## config.mk

```make
export PLATFORM = asap7
export DESIGN_NAME = pkt_sink_ni
export DESIGN_NICKNAME = d
export VERILOG_FILES = /design/src/rtl/pkt_sink_ni.sv
export SDC_FILE = /design/constraint.sdc
export NUM_CORES = 1
export LEC_CHECK = 0
export BUFFER_PORTS_ARGS = -buffer_cell BUFx3_ASAP7_75t_R
export CORE_MARGIN = 2
export CORE_UTILIZATION = 43
export CORNER = BC
export CTS_BUF_LIST = BUFx4_ASAP7_75t_R
export DETAILED_ROUTE_END_ITERATION = 8
export PLACE_DENSITY_LB_ADDON = 0.15
export REMOVE_ABC_BUFFERS = 1
export SYNTH_ARGS = -nofsm -noshare
export SYNTH_HDL_FRONTEND = slang
export SYNTH_SLANG_ARGS = --single-unit
export TNS_END_PERCENT = 1
```

## constraint.sdc

```tcl
# times in ps, capacitances in fF
create_clock -name clk -period 390 [get_ports clk]
set_input_delay 39 -clock clk [delete_from_list [all_inputs] [get_ports clk]]
set_output_delay 39 -clock clk [all_outputs]
set_load 10 [all_outputs]
```

## src/rtl/pkt_sink_ni.sv

```systemverilog
// Network-interface sink: accepts 4-phase bundled-data packets, filters on destination, buffers payloads in a FWFT FIFO.
// Latency: in_req rise -> in_ack/push in 4 edges with PKT_SINK_SYNC_EN defined, 3 edges without; FIFO head visible the cycle after push.
// Backpressure: full FIFO parks a matching packet in HOLD with in_ack low until a slot frees; consumer side is valid/ready.
// Optional: PKT_SINK_SYNC_EN selects a 2-flop in_req synchronizer (default: single sampling register).
module pkt_sink_ni #(
    parameter logic [3:0] NODE_ADDR = 4'h0,
    parameter int         DEPTH     = 4,
    parameter int         CNT_W     = 8
) (
    input  logic                     clk,
    input  logic                     rst_n,
    input  logic                     in_req,
    input  logic [32:0]              in_data,
    output logic                     in_ack,
    output logic                     out_valid,
    input  logic                     out_ready,
    output logic [23:0]              out_data,
    output logic [3:0]               out_src,
    output logic                     out_type,
    output logic [$clog2(DEPTH):0]   fifo_level,
    output logic [CNT_W-1:0]         drop_cnt
);

    localparam int AW = (DEPTH > 1) ? $clog2(DEPTH) : 1;
    localparam int LW = $clog2(DEPTH) + 1;

    typedef enum logic [1:0] {
        IDLE     = 2'd0,
        CAPTURE  = 2'd1,
        HOLD     = 2'd2,
        WAIT_LOW = 2'd3
    } state_t;

    state_t        state, state_n;
    logic          ack_n;
    logic          push;
    logic          pop;
    logic          drop_inc;
    logic          match;
    logic          full;
    logic          req_s;
    logic [28:0]   cap_q;
    logic [28:0]   wr_entry;
    logic [28:0]   mem [DEPTH];
    logic [AW-1:0] wr_ptr;
    logic [AW-1:0] rd_ptr;

`ifdef PKT_SINK_SYNC_EN
    logic req_meta;

    // Two-flop synchronizer: in_req is asynchronous to clk.
    always_ff @(posedge clk or negedge rst_n) begin
        if (!rst_n) begin
            req_meta <= 1'b0;
            req_s    <= 1'b0;
        end else begin
            req_meta <= in_req;
            req_s    <= req_meta;
        end
    end
`else
    // Single sampling register; only safe with clock-aligned stimulus.
    always_ff @(posedge clk or negedge rst_n) begin
        if (!rst_n) begin
            req_s <= 1'b0;
        end else begin
            req_s <= in_req;
        end
    end
`endif

    assign match    = (in_data[32:29] == NODE_ADDR) || (in_data[32:29] == 4'hF);
    assign full     = (fifo_level == LW'(DEPTH));
    assign pop      = (fifo_level != '0) && out_ready;
    // In CAPTURE the bundled data is still stable, so it feeds the FIFO directly;
    // HOLD pushes the copy taken during CAPTURE.
    assign wr_entry = (state == HOLD) ? cap_q : in_data[28:0];

    // Next-state and handshake decisions; full is the occupancy at cycle start,
    // so a same-cycle pop never makes room for this cycle's push.
    always_comb begin
        state_n  = state;
        ack_n    = in_ack;
        push     = 1'b0;
        drop_inc = 1'b0;
        case (state)
            IDLE: begin
                if (req_s) state_n = CAPTURE;
            end
            CAPTURE: begin
                if (match) begin
                    if (!full) begin
                        push    = 1'b1;
                        ack_n   = 1'b1;
                        state_n = WAIT_LOW;
                    end else begin
                        state_n = HOLD;
                    end
                end else begin
                    drop_inc = 1'b1;
                    ack_n    = 1'b1;
                    state_n  = WAIT_LOW;
                end
            end
            HOLD: begin
                if (!full) begin
                    push    = 1'b1;
                    ack_n   = 1'b1;
                    state_n = WAIT_LOW;
                end
            end
            WAIT_LOW: begin
                if (!req_s) begin
                    ack_n   = 1'b0;
                    state_n = IDLE;
                end
            end
            default: begin
                ack_n   = 1'b0;
                state_n = IDLE;
            end
        endcase
    end

    // FSM state and registered acknowledge.
    always_ff @(posedge clk or negedge rst_n) begin
        if (!rst_n) begin
            state  <= IDLE;
            in_ack <= 1'b0;
        end else begin
            state  <= state_n;
            in_ack <= ack_n;
        end
    end

    // Packet capture register, loaded only while the request is being serviced.
    always_ff @(posedge clk or negedge rst_n) begin
        if (!rst_n) begin
            cap_q <= '0;
        end else if (state == CAPTURE) begin
            cap_q <= in_data[28:0];
        end
    end

    // Saturating count of packets dropped for address mismatch.
    always_ff @(posedge clk or negedge rst_n) begin
        if (!rst_n) begin
            drop_cnt <= '0;
        end else if (drop_inc && (drop_cnt != '1)) begin
            drop_cnt <= drop_cnt + CNT_W'(1);
        end
    end

    // FIFO storage and pointers; power-of-two depth lets pointers wrap naturally.
    always_ff @(posedge clk or negedge rst_n) begin
        if (!rst_n) begin
            for (int i = 0; i < DEPTH; i++) mem[i] <= '0;
            wr_ptr     <= '0;
            rd_ptr     <= '0;
            fifo_level <= '0;
        end else begin
            if (push) begin
                mem[wr_ptr] <= wr_entry;
                wr_ptr      <= wr_ptr + AW'(1);
            end
            if (pop) rd_ptr <= rd_ptr + AW'(1);
            case ({push, pop})
                2'b10:   fifo_level <= fifo_level + LW'(1);
                2'b01:   fifo_level <= fifo_level - LW'(1);
                default: fifo_level <= fifo_level;
            endcase
        end
    end

    assign out_valid = (fifo_level != '0);
    assign out_data  = mem[rd_ptr][23:0];
    assign out_type  = mem[rd_ptr][24];
    assign out_src   = mem[rd_ptr][28:25];

endmodule

```

# --- Word-level counts from Yosys, hierarchy flattened ---
# Cells that the tools add are included.
op_classes:
  addsub: 5
  magnitude_cmp: 3
  eq_ne: 11
  muxes: 23
  bitwise_logic: 2
  reduce_logical: 11
ops:
  columns: ["op", "n"]
  rows:
  - ["$bwmux 116", 1]
  - ["$mux 29", 4]
  - ["$bmux 29 s2", 1]
  - ["$demux 29 s2", 1]
  - ["$add 8x1->8 const B", 1]
  - ["$mux 1", 8]
  - ["$mux 2", 4]
  - ["$ne 8x8->1 const B", 1]
  - ["$pmux 2 s4", 1]
  - ["$eq 2x2->1 const B", 3]
  - ["$ge 3x3->1 const B", 2]
  - ["$ne 2x2->1 const B", 3]
  - ["$not 2->3", 2]
  - ["$pmux 3 s2", 1]
  - ["$reduce_bool 3->1", 2]
  - ["$add 2x1->2 const B", 2]
  - ["$eq 2x1->1 const B", 2]
  - ["$eq 4x4->1 const B", 1]
  - ["$logic_not 4->1", 1]
  - ["$add 3x1->3 const B", 1]
  - ["$eq 3x3->1 const B", 1]
  - ["$logic_and 1x1->1", 3]
  - ["$lt 3x1->1 const B", 1]
  - ["$pmux 1 s3", 1]
  - ["7 further kinds", 7]
word_totals:
  regBits: 164
  in_bits: 37
  out_inout_bits: 42
  elab_cells: 67

# --- Depth between registers and ports, before layout ---
# Gate-level depths: netlist (run 1).
depth:
  depth_word: 6
  depth_mapped: 8
  mapped_depth_nobuf: 5

# --- Least setup slack after synthesis (run 1) ---
# Ideal clock, no wire load.
synth_path:
  path_kind: "reg-to-reg"
  start: "reg fifo_level[2]"
  end: "reg mem[74] in the netlist's numbering"
  setup_time_ps: 15.0
  arrival_time_ps: 220.4
  required_time_ps: 375.0
  path_slack_ps: 154.6
  path_stages_with_launch: 9
  path_buffers: 3
  period_less_slack_ps: 235.4
  path_cell_list: "DFFASRHQNx1 -> INVx1 -> AO21x1 -> BUFx2 -> OR4x1 -> BUFx6f -> BUFx6f -> AND2x2 -> AOI21x1"
synth_via:
  elab_chain_cells: 4
synth_rtl:
  columns: ["element", "line", "source"]
  rows:
  - ["start, declared", "20", "output logic [$clog2(DEPTH):0] fifo_level,"]
  - ["start signal, assigned", "168", "2'b10: fifo_level <= fifo_level + LW'(1);"]
  - ["start signal, assigned", "169", "2'b01: fifo_level <= fifo_level - LW'(1);"]
  - ["start signal, assigned", "170", "default: fifo_level <= fifo_level;"]
  - ["$eq 3x3->1 (*)", "73", "assign full = (fifo_level == LW'(DEPTH));"]
  - ["$mux 1 (*)", "92, 106", null]
  - ["$mux 1", "91", "if (match) begin"]
  - ["$pmux 1 s2 (*)", "86", "case (state)"]
  - ["end signal, assigned by index", "163", "mem[wr_ptr] <= wr_entry;"]
  - ["end, declared", "44", "logic [28:0] mem [DEPTH];"]
# Mark *: on every way between the ends. The rest lies on a longest branch, timed or not.
# A chain may end at the register's enable or synchronous reset.

# --- Worst setup path in the final report (run 1) ---
layout_path:
  start: "reg rd_ptr[0]"
  end: "out out_src[0]"
layout_via:
  elab_chain_cells: 4
layout_rtl:
  columns: ["element", "line", "source"]
  rows:
  - ["start, declared", "46", "logic [AW-1:0] rd_ptr;"]
  - ["start signal, assigned", "166", "if (pop) rd_ptr <= rd_ptr + AW'(1);"]
  - ["$not 2->3 (implied by the code)", "178", "assign out_src = mem[rd_ptr][28:25];"]
  - ["$bmux 29 s2", "178", null]
  - ["$mux 29 (implied by the code) (2 in a row)", "178", null]
  - ["end, declared", "18", "output logic [3:0] out_src,"]
# Every way passes these cells. The select of a mux whose other input is x is not followed.

==> out/metrics.cfg, run 1 <==
[sta]
hold_viol=0
hold_slack_ps=3.864
setup_viol=0
fin_crit_ps=308.9
maxSlewViolCount=0
max_clock_freq_mhz=3237
finalClockSkew_ps=4.881
fin_crit_sh=0.7922
max-slew-margin-rel=0.4625
rsz0062_at_grt=false
worstMarginPinSlew_ps=172.0

[critical_path]
critPathKind=flip-flop to primary output
timing.rr.start=state[1]
cp-start-kind=flip-flop
worstPathRequired_ps=351
crit_fanout=17
crit_arrival_ps=270
reg2reg_depth=5
r2r_setup_slack_ps=99
end_kind=primary output
r2r-end=mem[52]

[floorplan]
die_h_um=21.12
die_w_um=21.12
rows=62
io_pins=79
core_area_um2=285.7
die-area_um2=446.0
start_util=0.4412

[global_route]
grt_pass1_vias=7532
grt_max_degree=89
overflow=0
grt_use_total=0.07022
grt_pass1_wl_um=4094

[finish]
layout-drive-gt1-share=0.3503
syn2layout_area_growth_pct=16.13
n_antenna_cell=0
finalNonFillerCells=1223
nets=1123

[logic_synthesis]
synth_warnings=1
syn_area_um2=126.0
synthCells=834
synthArstFlopShare=1.000
synth.top_cell.area_share=0.4933
synth.area.top_cells=DFFASRHQNx1 49%, AOI21x1 11%, AND2x2 8.3%
ys_seq_area_frac=0.4933
syn_avg_cell_area_um2=0.1511
synthFlopType=DFFASRHQNx1
synth-seq-cells=164
synth.distinct_cells=25
yosysMostFrequentCell=DFFASRHQNx1
ys_top_cells_by_count=164 x DFFASRHQNx1, 119 x AND2x2, 119 x AOI21x1, 66 x NAND2x1, 61 x AO21x1
yosys.area.top_type=DFFASRHQNx1

[detailed_routing]
drc=0
wl_m4_um=200
first_iter_violations=162
m3_length_um=1256
first_pass_iters=4
routed_wl_um=2571
num_vias=8265
ant_nets=0
drt-vias-per-instance=6.758
wl_per_cell_um=2.102
drt-m2-wl_um=1058

[min_path]
hp-start=in_data[8]
worstHoldPathType=input pin to flip-flop
hold_end=cap_q[8]
hold_depth=3

[clock_tree]
clockBufferDepth=2
cts-root-buf=BUFx4
clock_latency_ps=59
numCtsBuffers=17
clock-sinks=164
cts_resized=0
cts_tree=done
htreeDepth=4
path_clk_slew_ps=22

[power]
max-vdd-ir-drop_mv=7.652
p_per_area_mw_per_mm2=29180
power.leakage_uw=0.07271

[place]
gp_congestion=0.5353
dpl.hpwl_um=1689
dp_cells=1153
io_buffers=78

[status]
status=complete, no violations

[run]
cap_violations=0

-- critical path, stage by stage (launching register included) --
cell         delay, ps
DFFASRHQNx1         48
INVx1               57
BUFx3               46
OAI21x1             12
AO21x1              17
BUFx3               21
-- logic make-up (layout without fill, tap and decap cells) --
family          Yosys count  in the layout  synth area share
xor+xnor                 12             12           0.01527
simple gates            273            273            0.1923
buf+inv                 110            212           0.06259
compound gates          274            274            0.2362
flops                   164            164            0.4933
other cells               1            164         0.0003471
-- per-layer routing --
layer | share of wire | GRT usage | up-vias
M1 | - | - | 3089
M2 | 0.41 | 0.1663 | 4723
M3 | 0.49 | 0.1409 | 389
M4 | 0.078 | 0.01928 | 64
M5 | 0.022 | 0.01567 | 0
M6 | 0 | 0 | 0
M7 | 0 | 0 | -
-- cell type report --
cell class                 instances  area [µm²]
tap                              124       3.616
multi-input combinational        559       55.99
inverter                          52       2.274
sequential                       164       62.17
fill                            1499       139.3
timing repair buffer             128       10.94
clock buffer                      17       1.735
tie                              164       7.173
clock inverter                    15       2.464
-- layout by cell type (no fill, tap or decap), drive strengths merged, types with 2 or more instances in the layout --
cell type	synthesis	layout
AOI21	119	119
OR4	11	11
OR2	29	29
CKINVDC	0	5
AO21	61	61
OR3	6	6
DFFASRHQN	164	164
AND2	119	119
OAI21	30	30
OA21	31	31
OA211	31	31
OR5	2	2
TIEHI	1	164
INV	52	62
NAND2	66	66
AND3	3	3
BUF	58	145
NOR2	36	36
XNOR2	12	12
-- how the worst max path moves through the flow --
stage | startpoint | endpoint | slack (ps) | cells past startpoint
6_report | rd_ptr[0] | out_src[0] | 81 | 5
5_1_grt | rd_ptr[0] | out_src[0] | 67 | 5
4_1_cts | rd_ptr[0] | out_data[2] | 76 | 5
3_5_place_dp | state[1] | mem[32] | 104 | 5
3_3_place_gp | state[1] | mem[29] | 109 | 5
2_1_floorplan | rd_ptr[0] | out_data[19] | -117 | 3
-- state kept, by name, summed over array words and instances, names as in the netlist --
register	flops
state	2
wr_ptr	2
drop_cnt	8
cap_q	29
fifo_level	3
req_s	1
mem	116
rd_ptr	2
in_ack	1
-- where the power goes --
part / internal (µW) / switching [µW]
Combinational: 1070 / 1490
Clock: 133 / 259
Sequential: 1110 / 213
Total: 2310 / 1960
-- stage by stage --
step,utilization,power (µW),instance area (µm²),setup TNS (ps),setup slack [ps]
finish,0.5124,4271,146.4,0,81.06
global route,0.5124,4434,146.4,0,67.10
CTS,0.5116,4306,146.1,0,76.24
detailed placement,0.4880,3917,139.4,0,104.2
global placement,0.4880,3900,139.4,0,108.6
floorplan,-,3486,127.5,-3306,-116.6
-- what timing repair did --
action                                 in CTS  in global routing
endpoints found under the hold margin      57                  3
setup buffers                               0                  0
hold buffers                               35                  3
Power figures use the tool's default switching activity.
==> inputs of run 2 (changes only) <==
- clock period: 390 -> 260 ps (I/O delays scaled with it)
==> run 2 against run 1 <==
First-iteration DRC count up 49%. Cell area up 2.6%. Hold slack worse by 1.4 ps. Largest cell class unchanged. Sequential power up 50%. Critical path depth unchanged. Utilization up 1.3 points. Wire length up 6.5%. Largest power group unchanged. Power up 52%.
==> out/metrics.cfg, run 2 (synthesis results as in run 1) <==
[status]
status=complete, no violations

[sta]
worstMarginPinSlew_ps=107.9  ; -64.08 ps
hold_viol=0  ; unchanged
max_clock_freq_mhz=3989
setup_ws_ps=9.287  ; -71.77 ps
fin_crit_sh=0.9643
max-slew-margin-rel=0.6627  ; +0.2002
rsz0062_at_grt=false
setup_tns_ps=0  ; unchanged
finalClockSkew_ps=5.478  ; +0.5974 ps
setup_viol=0  ; unchanged
fin_crit_ps=250.7
hold_slack_ps=2.439  ; -1.425 ps
maxSlewViolCount=0  ; unchanged

[critical_path]
path_buf_inv=3  ; unchanged
worstPathRequired_ps=234  ; -117 ps
crit_fanout=16  ; -1
cp-start-kind=flip-flop
worst_path_max_delay_cell=DFFASRHQNx1
critPathTopFamily=buffers and inverters
end_kind=primary output
crit_chain=INVx2, BUFx6f, OA211x2, AO21x1, BUFx3
crit_arrival_ps=225  ; -45 ps
max_stage_delay_ps=47  ; -10 ps
critPathKind=flip-flop to primary output

[floorplan]
start_util=0.4412  ; unchanged
rows=62  ; unchanged
io_pins=79  ; unchanged
core_area_um2=285.7  ; unchanged
die_w_um=21.12  ; unchanged
die-area_um2=446.0  ; unchanged
die_h_um=21.12  ; unchanged

[clock_tree]
path_clk_slew_ps=20  ; -2 ps
htreeDepth=4  ; unchanged
clockBufferDepth=2  ; unchanged
cts_tree=done
numCtsBuffers=17  ; unchanged
cts-root-buf=BUFx4
clock-sinks=164  ; unchanged
clock_latency_ps=59  ; about the same

[finish]
final_cell_mix=164 x DFFASRHQNx1, 164 x TIEHIx1, 119 x AND2x2, 119 x AOI21x1, 99 x BUFx3
largest_reg_flops=116  ; unchanged
top_register=mem
layout-drive-gt1-share=0.3800  ; +0.02968
top_regs=mem x116, cap_q x29, drop_cnt x8
nFillCells=1547  ; +3.2%
n_antenna_cell=0  ; unchanged
nets=1174  ; +4.5%
syn2layout_area_growth_pct=19.09

[detailed_routing]
num_vias=8574  ; +3.7%
first_pass_iters=3  ; -1
drc=0  ; unchanged
drt-vias-per-instance=6.730  ; -0.41%
first_iter_violations=241  ; +49%
ant_nets=0  ; unchanged
routed_wl_um=2739  ; +6.5%
wl_per_cell_um=2.150  ; +2.3%

[global_route]
grt_pass1_vias=7773  ; +3.2%
grt_pass1_wl_um=4175  ; +2.0%
grt_max_degree=79  ; -11%
grt_use_total=0.07211  ; +0.001891
overflow=0  ; unchanged

[power]
comb_power_share=0.612  ; +0.013
p_per_area_mw_per_mm2=43360  ; +49%
max-vdd-ir-drop_mv=11.93  ; +56%
p_clk_frac=0.084  ; -0.008
p_sw_uw=2968  ; +51%
power.leakage_uw=0.07671  ; +5.5%
intPower_uw=3540  ; +53%
seqPwrFrac=0.304  ; -0.005
swShare=0.4560  ; -0.003288

[run]
cap_violations=0  ; unchanged

[place]
io_buffers=78  ; unchanged
gp_congestion=0.5298  ; -1.0%
preCtsSetupSlack_ps=22.81  ; -81.43 ps
dpl.hpwl_um=1697  ; +0.52%

[min_path]
worstHoldPathType=input pin to flip-flop

[run 2: changes by cell type in the layout (fill, tap and decap cells not counted), sizes merged]
cell	before	now
BUF	145	197
INV	62	66
CKINVDC	5	0
[run 2: path summary, 6_finish.rpt]
kind / from / endpoint / slack (ps) / cells past startpoint
min: out_ready / fifo_level[2] / 2 / 4
max in group asynchronous: rst_n / mem[9] / 208 / 4
max: rd_ptr[1] / out_data[19] / 9 / 5
min reg2reg: drop_cnt[7] / drop_cnt[7] / 41 / 1
min in group asynchronous: rst_n / cap_q[16] / 8 / 4
max reg2reg: state[1] / mem[40] / 9 / 6
[run 2: cell type report]
type / instances / area [µm²] / area share
Tie cell: 164 / 7.173 / 0.04779
Clock buffer: 18 / 1.837 / 0.01224
Inverter: 52 / 2.289 / 0.01525
Sequential cell: 164 / 62.17 / 0.4142
Multi-Input combinational cell: 559 / 55.99 / 0.3730
Tap cell: 124 / 3.616 / 0.02409
Clock inverter: 14 / 1.079 / 0.007189
Timing Repair Buffer: 179 / 15.94 / 0.1062
[run 2: worst register-to-register path: stages (launching register included)]
cell and delay [ps]:
DFFASRHQNx1 57, XNOR2x2 33, AO21x1 36, OR4x1 33, BUFx3 28, AND2x2 38
AOI21x1 9
[run 2: metrics by stage]
stage	instance area, µm²	utilization	total power (µW)	std cells
floorplan	127.5	-	5222	939
global placement	141.3	0.4946	5896	1170
detailed placement	141.3	0.4946	5919	1170
CTS	149.1	0.5219	6477	1268
global route	150.1	0.5254	6740	1274
finish	150.1	0.5254	6508	1274
[run 2: timing repair]
| action | in CTS | in global routing |
|---|---|---|
| resized for setup | 3 | 15 |
| hold buffers | 66 | 1 |
| setup endpoints to repair | 29 | 23 |
| setup buffers | 0 | 1 |
| hold endpoints to repair | 138 | 1 |
| cloned | 0 | 4 |
[run 2: routing by layer]
layer	track usage	vias up	routed length, µm	part of all wire
M1	-	3191	-	-
M2	0.1733	4926	1152	0.42
M3	0.1407	400	1313	0.48
M4	0.02373	57	223	0.081
M5	0.01434	0	50	0.018
M6	0	0	0	0
M7	0	-	0	0
[run 2: power by group through the flow]
| stage | clock (µW) | combinational (µW) | sequential (µW) |
|---|---|---|---|
| 2_1_floorplan | 0 | 3150 | 2070 |
| 3_3_place_gp | 0 | 3890 | 2010 |
| 3_5_place_dp | 0 | 3910 | 2010 |
| 4_1_cts | 556 | 3940 | 1980 |
| 5_1_grt | 583 | 4150 | 2010 |
| 6_report | 550 | 3980 | 1980 |
==> inputs of run 3 (changes only) <==
- ABC_AREA: not set -> 1
==> run 3 against run 2 <==
Power grew 2.7%. Sequential cell count is the same. Synthesized cell count up 7.4%. Non-clock buffer count is 12 higher. Setup slack got worse by 5.7 ps. Register-to-register slack got worse by 6 ps. Wire length is 6.0% higher. First-iteration DRC count rose by 8.7%. Sequential power decreased by 4%. Cell count up 4.2%. Clock power is 2% lower.
==> out/metrics.cfg, run 3 <==
[status]
status=complete, no violations

[power]
power.leakage_uw=0.06838  ; -11%
max-vdd-ir-drop_mv=14.38  ; +20%
p_per_area_mw_per_mm2=43660  ; +0.70%

[critical_path]
worst_path_most_repeated_cell=NAND2x2
crit_fanout=27  ; +11
r2r-end=mem[12]
crit_chain=INVx2, NAND2x2, NAND2x2, NOR2x2, NAND2x2, NOR2x2, BUFx6f, AO21x1, NAND2x1
worst_path_max_delay_cell=DFFASRHQNx1
timing.rr.start=state[1]
path_buf_inv=2  ; -1
critPathKind=flip-flop to flip-flop
end_kind=flip-flop
crit_arrival_ps=299  ; +74 ps
reg2reg_depth=9  ; +3
worstPathRequired_ps=303  ; +69 ps
critPathTopFamily=simple AND/OR/NAND/NOR gates
max_stage_delay_ps=54  ; +7 ps
cp-start-kind=flip-flop
r2r_setup_slack_ps=4  ; -6 ps

[floorplan]
die-area_um2=454.5  ; +1.9%
die_w_um=21.32  ; +0.95%
rows=63  ; +1.6%
start_util=0.4403  ; -0.0009371
core_area_um2=293.0  ; +2.6%
io_pins=79  ; unchanged
die_h_um=21.32  ; +0.95%

[detailed_routing]
wl_per_cell_um=2.188  ; +1.8%
drt-vias-per-instance=7.118  ; +5.8%
first_pass_iters=4  ; +1
ant_nets=0  ; unchanged
drc=0  ; unchanged
num_vias=9445  ; +10%
routed_wl_um=2904  ; +6.0%
first_iter_violations=262  ; +8.7%

[clock_tree]
numCtsBuffers=17  ; unchanged
clock_latency_ps=58  ; about the same
clockBufferDepth=2  ; unchanged
cts_tree=done
path_clk_slew_ps=22  ; about the same
htreeDepth=4  ; unchanged
clock-sinks=164  ; unchanged
cts-root-buf=BUFx4

[logic_synthesis]
syn_avg_cell_area_um2=0.1440  ; -4.7%
synth.area.top_cells=DFFASRHQNx1 48%, AO21x1 18%, NAND2x1 9.2%
ys_seq_area_frac=0.4819  ; -0.01137
synth.distinct_cells=26  ; +4.0%
syn_area_um2=129.0  ; +2.4%
ys_top_cells_by_count=262 x AO21x1, 164 x DFFASRHQNx1, 135 x NAND2x1, 69 x BUFx2, 67 x OAI21x1
synth-seq-cells=164  ; unchanged
synthCells=896  ; +7.4%
yosysMostFrequentCell=AO21x1
yosys.area.top_type=DFFASRHQNx1
synthFlopType=DFFASRHQNx1
synthArstFlopShare=1.000  ; unchanged
synth_warnings=1  ; unchanged
synth.top_cell.area_share=0.4819  ; -0.01137

[sta]
fin_crit_ps=256.4  ; +5.722 ps
max_clock_freq_mhz=3900  ; -2.2%
setup_viol=0  ; unchanged
setup_tns_ps=0  ; unchanged
hold_slack_ps=2.798  ; +0.3597 ps
rsz0062_at_grt=true
hold_viol=0  ; unchanged
fin_crit_sh=0.9863  ; +0.02201
maxSlewViolCount=0  ; unchanged
worstMarginPinSlew_ps=123.7  ; +15.78 ps
finalClockSkew_ps=4.416  ; -1.062 ps
max-slew-margin-rel=0.6134  ; -0.04932

[place]
gp_congestion=0.5450  ; +2.9%
place_area_um2=144.5  ; +2.3%
dpl.hpwl_um=1891  ; +11%
io_buffers=78  ; unchanged

[finish]
fin_area_um2=153.0  ; +2.0%
top_register=mem
n_antenna_cell=0  ; unchanged
top_regs=mem x116, cap_q x29, drop_cnt x8
layout_commonest_cell=AO21x1
largest_reg_flops=116  ; unchanged
layout-drive-gt1-share=0.2356  ; -0.1444
nets=1226  ; +4.4%
final_cell_mix=262 x AO21x1, 164 x DFFASRHQNx1, 164 x TIEHIx1
syn2layout_area_growth_pct=18.63

[global_route]
overflow=0  ; unchanged
grt_pass1_vias=8503  ; +9.4%
grt_pass1_wl_um=4567  ; +9.4%
grt_max_degree=60  ; -24%
gr-usage-m4=0.02012  ; -0.003611
use_m3=0.1524  ; +0.01169
grt_use_total=0.07676  ; +0.004648
grt_busiest_layer=M2
grtUsagem2=0.1859  ; +0.01263

[run]
cap_violations=0  ; unchanged

[min_path]
worstHoldPathType=input pin to async pin

## run 3: cell count changes after synthesis, moves of 30 or more
cell     before  now
INVx1        52   21
AO21x1       61  262
OR4x1        11   58
OA211x2      31    0
BUFx2        39   69
NAND2x1      66  135
AND2x2      119    6
AOI21x1     119    3
OAI21x1      30   67
## run 3: area by class of cell
cell class | instances | area [µm²]
Clock buffer | 17 | 1.735
Clock inverter | 14 | 1.079
Inverter | 24 | 1.152
Tap cell | 126 | 3.674
Multi-Input combinational cell | 627 | 59.66
Timing Repair Buffer | 191 | 16.39
Sequential cell | 164 | 62.17
Tie cell | 164 | 7.173
Fill cell | 1551 | 140.0
## run 3: report_power, final
| group | total, µW | leakage (µW) | switching, µW | internal [µW] |
|---|---|---|---|---|
| Combinational | 4230 | 0.0475 | 2600 | 1630 |
| Clock | 540 | 0.00204 | 356 | 185 |
| Sequential | 1910 | 0.0188 | 298 | 1610 |
## run 3: per-stage QoR
stage	std cells	total power, µW	util	worst slack [ps]
after floorplan	979	5293	-	-237.8
after global placement	1220	6124	0.4932	21.08
after detailed placement	1220	6140	0.4932	19.24
after CTS	1319	6711	0.5201	2.362
after global routing	1327	6923	0.5223	-2.666
final	1327	6682	0.5223	3.564
## run 3: kinds of logic (layout without fill, tap and decap cells)
group,after synthesis,in the layout,share of synthesized area
buffers and inverters,104,246,0.05617
DFF,164,164,0.4819
AOI/OAI and AO/OA,363,363,0.2658
other,1,164,0.0003391
xor gates and xnor gates,12,12,0.01492
and+or+nand+nor,252,252,0.1808
## run 3: routing by layer
layer	routed length (µm)	vias up	part of all wire
M1	-	3499	-
M2	1195	5398	0.41
M3	1421	492	0.49
M4	226	56	0.078
M5	61	0	0.021
M6	0	0	0
M7	0	-	0
## run 3: tightest hold or removal path: cells and delay by family
family | cells | cell delay [ps]
buffers and inverters | 3 | 56
## run 3: worst max path at each step
stage | start | end | cells past startpoint
2_1_floorplan | wr_ptr[1] | mem[29] | 4
3_3_place_gp | state[1] | mem[25] | 9
3_5_place_dp | state[1] | mem[76] | 9
4_1_cts | rd_ptr[1] | out_data[7] | 5
5_1_grt | rd_ptr[1] | out_data[19] | 5
6_report | state[1] | mem[12] | 9
## run 3: what timing repair did
action	CTS	global route
setup endpoints to repair	29	23
pin swaps	0	0
hold buffers	66	8
setup buffers	2	0
gates resized for setup	5	2
hold endpoints to repair	121	8
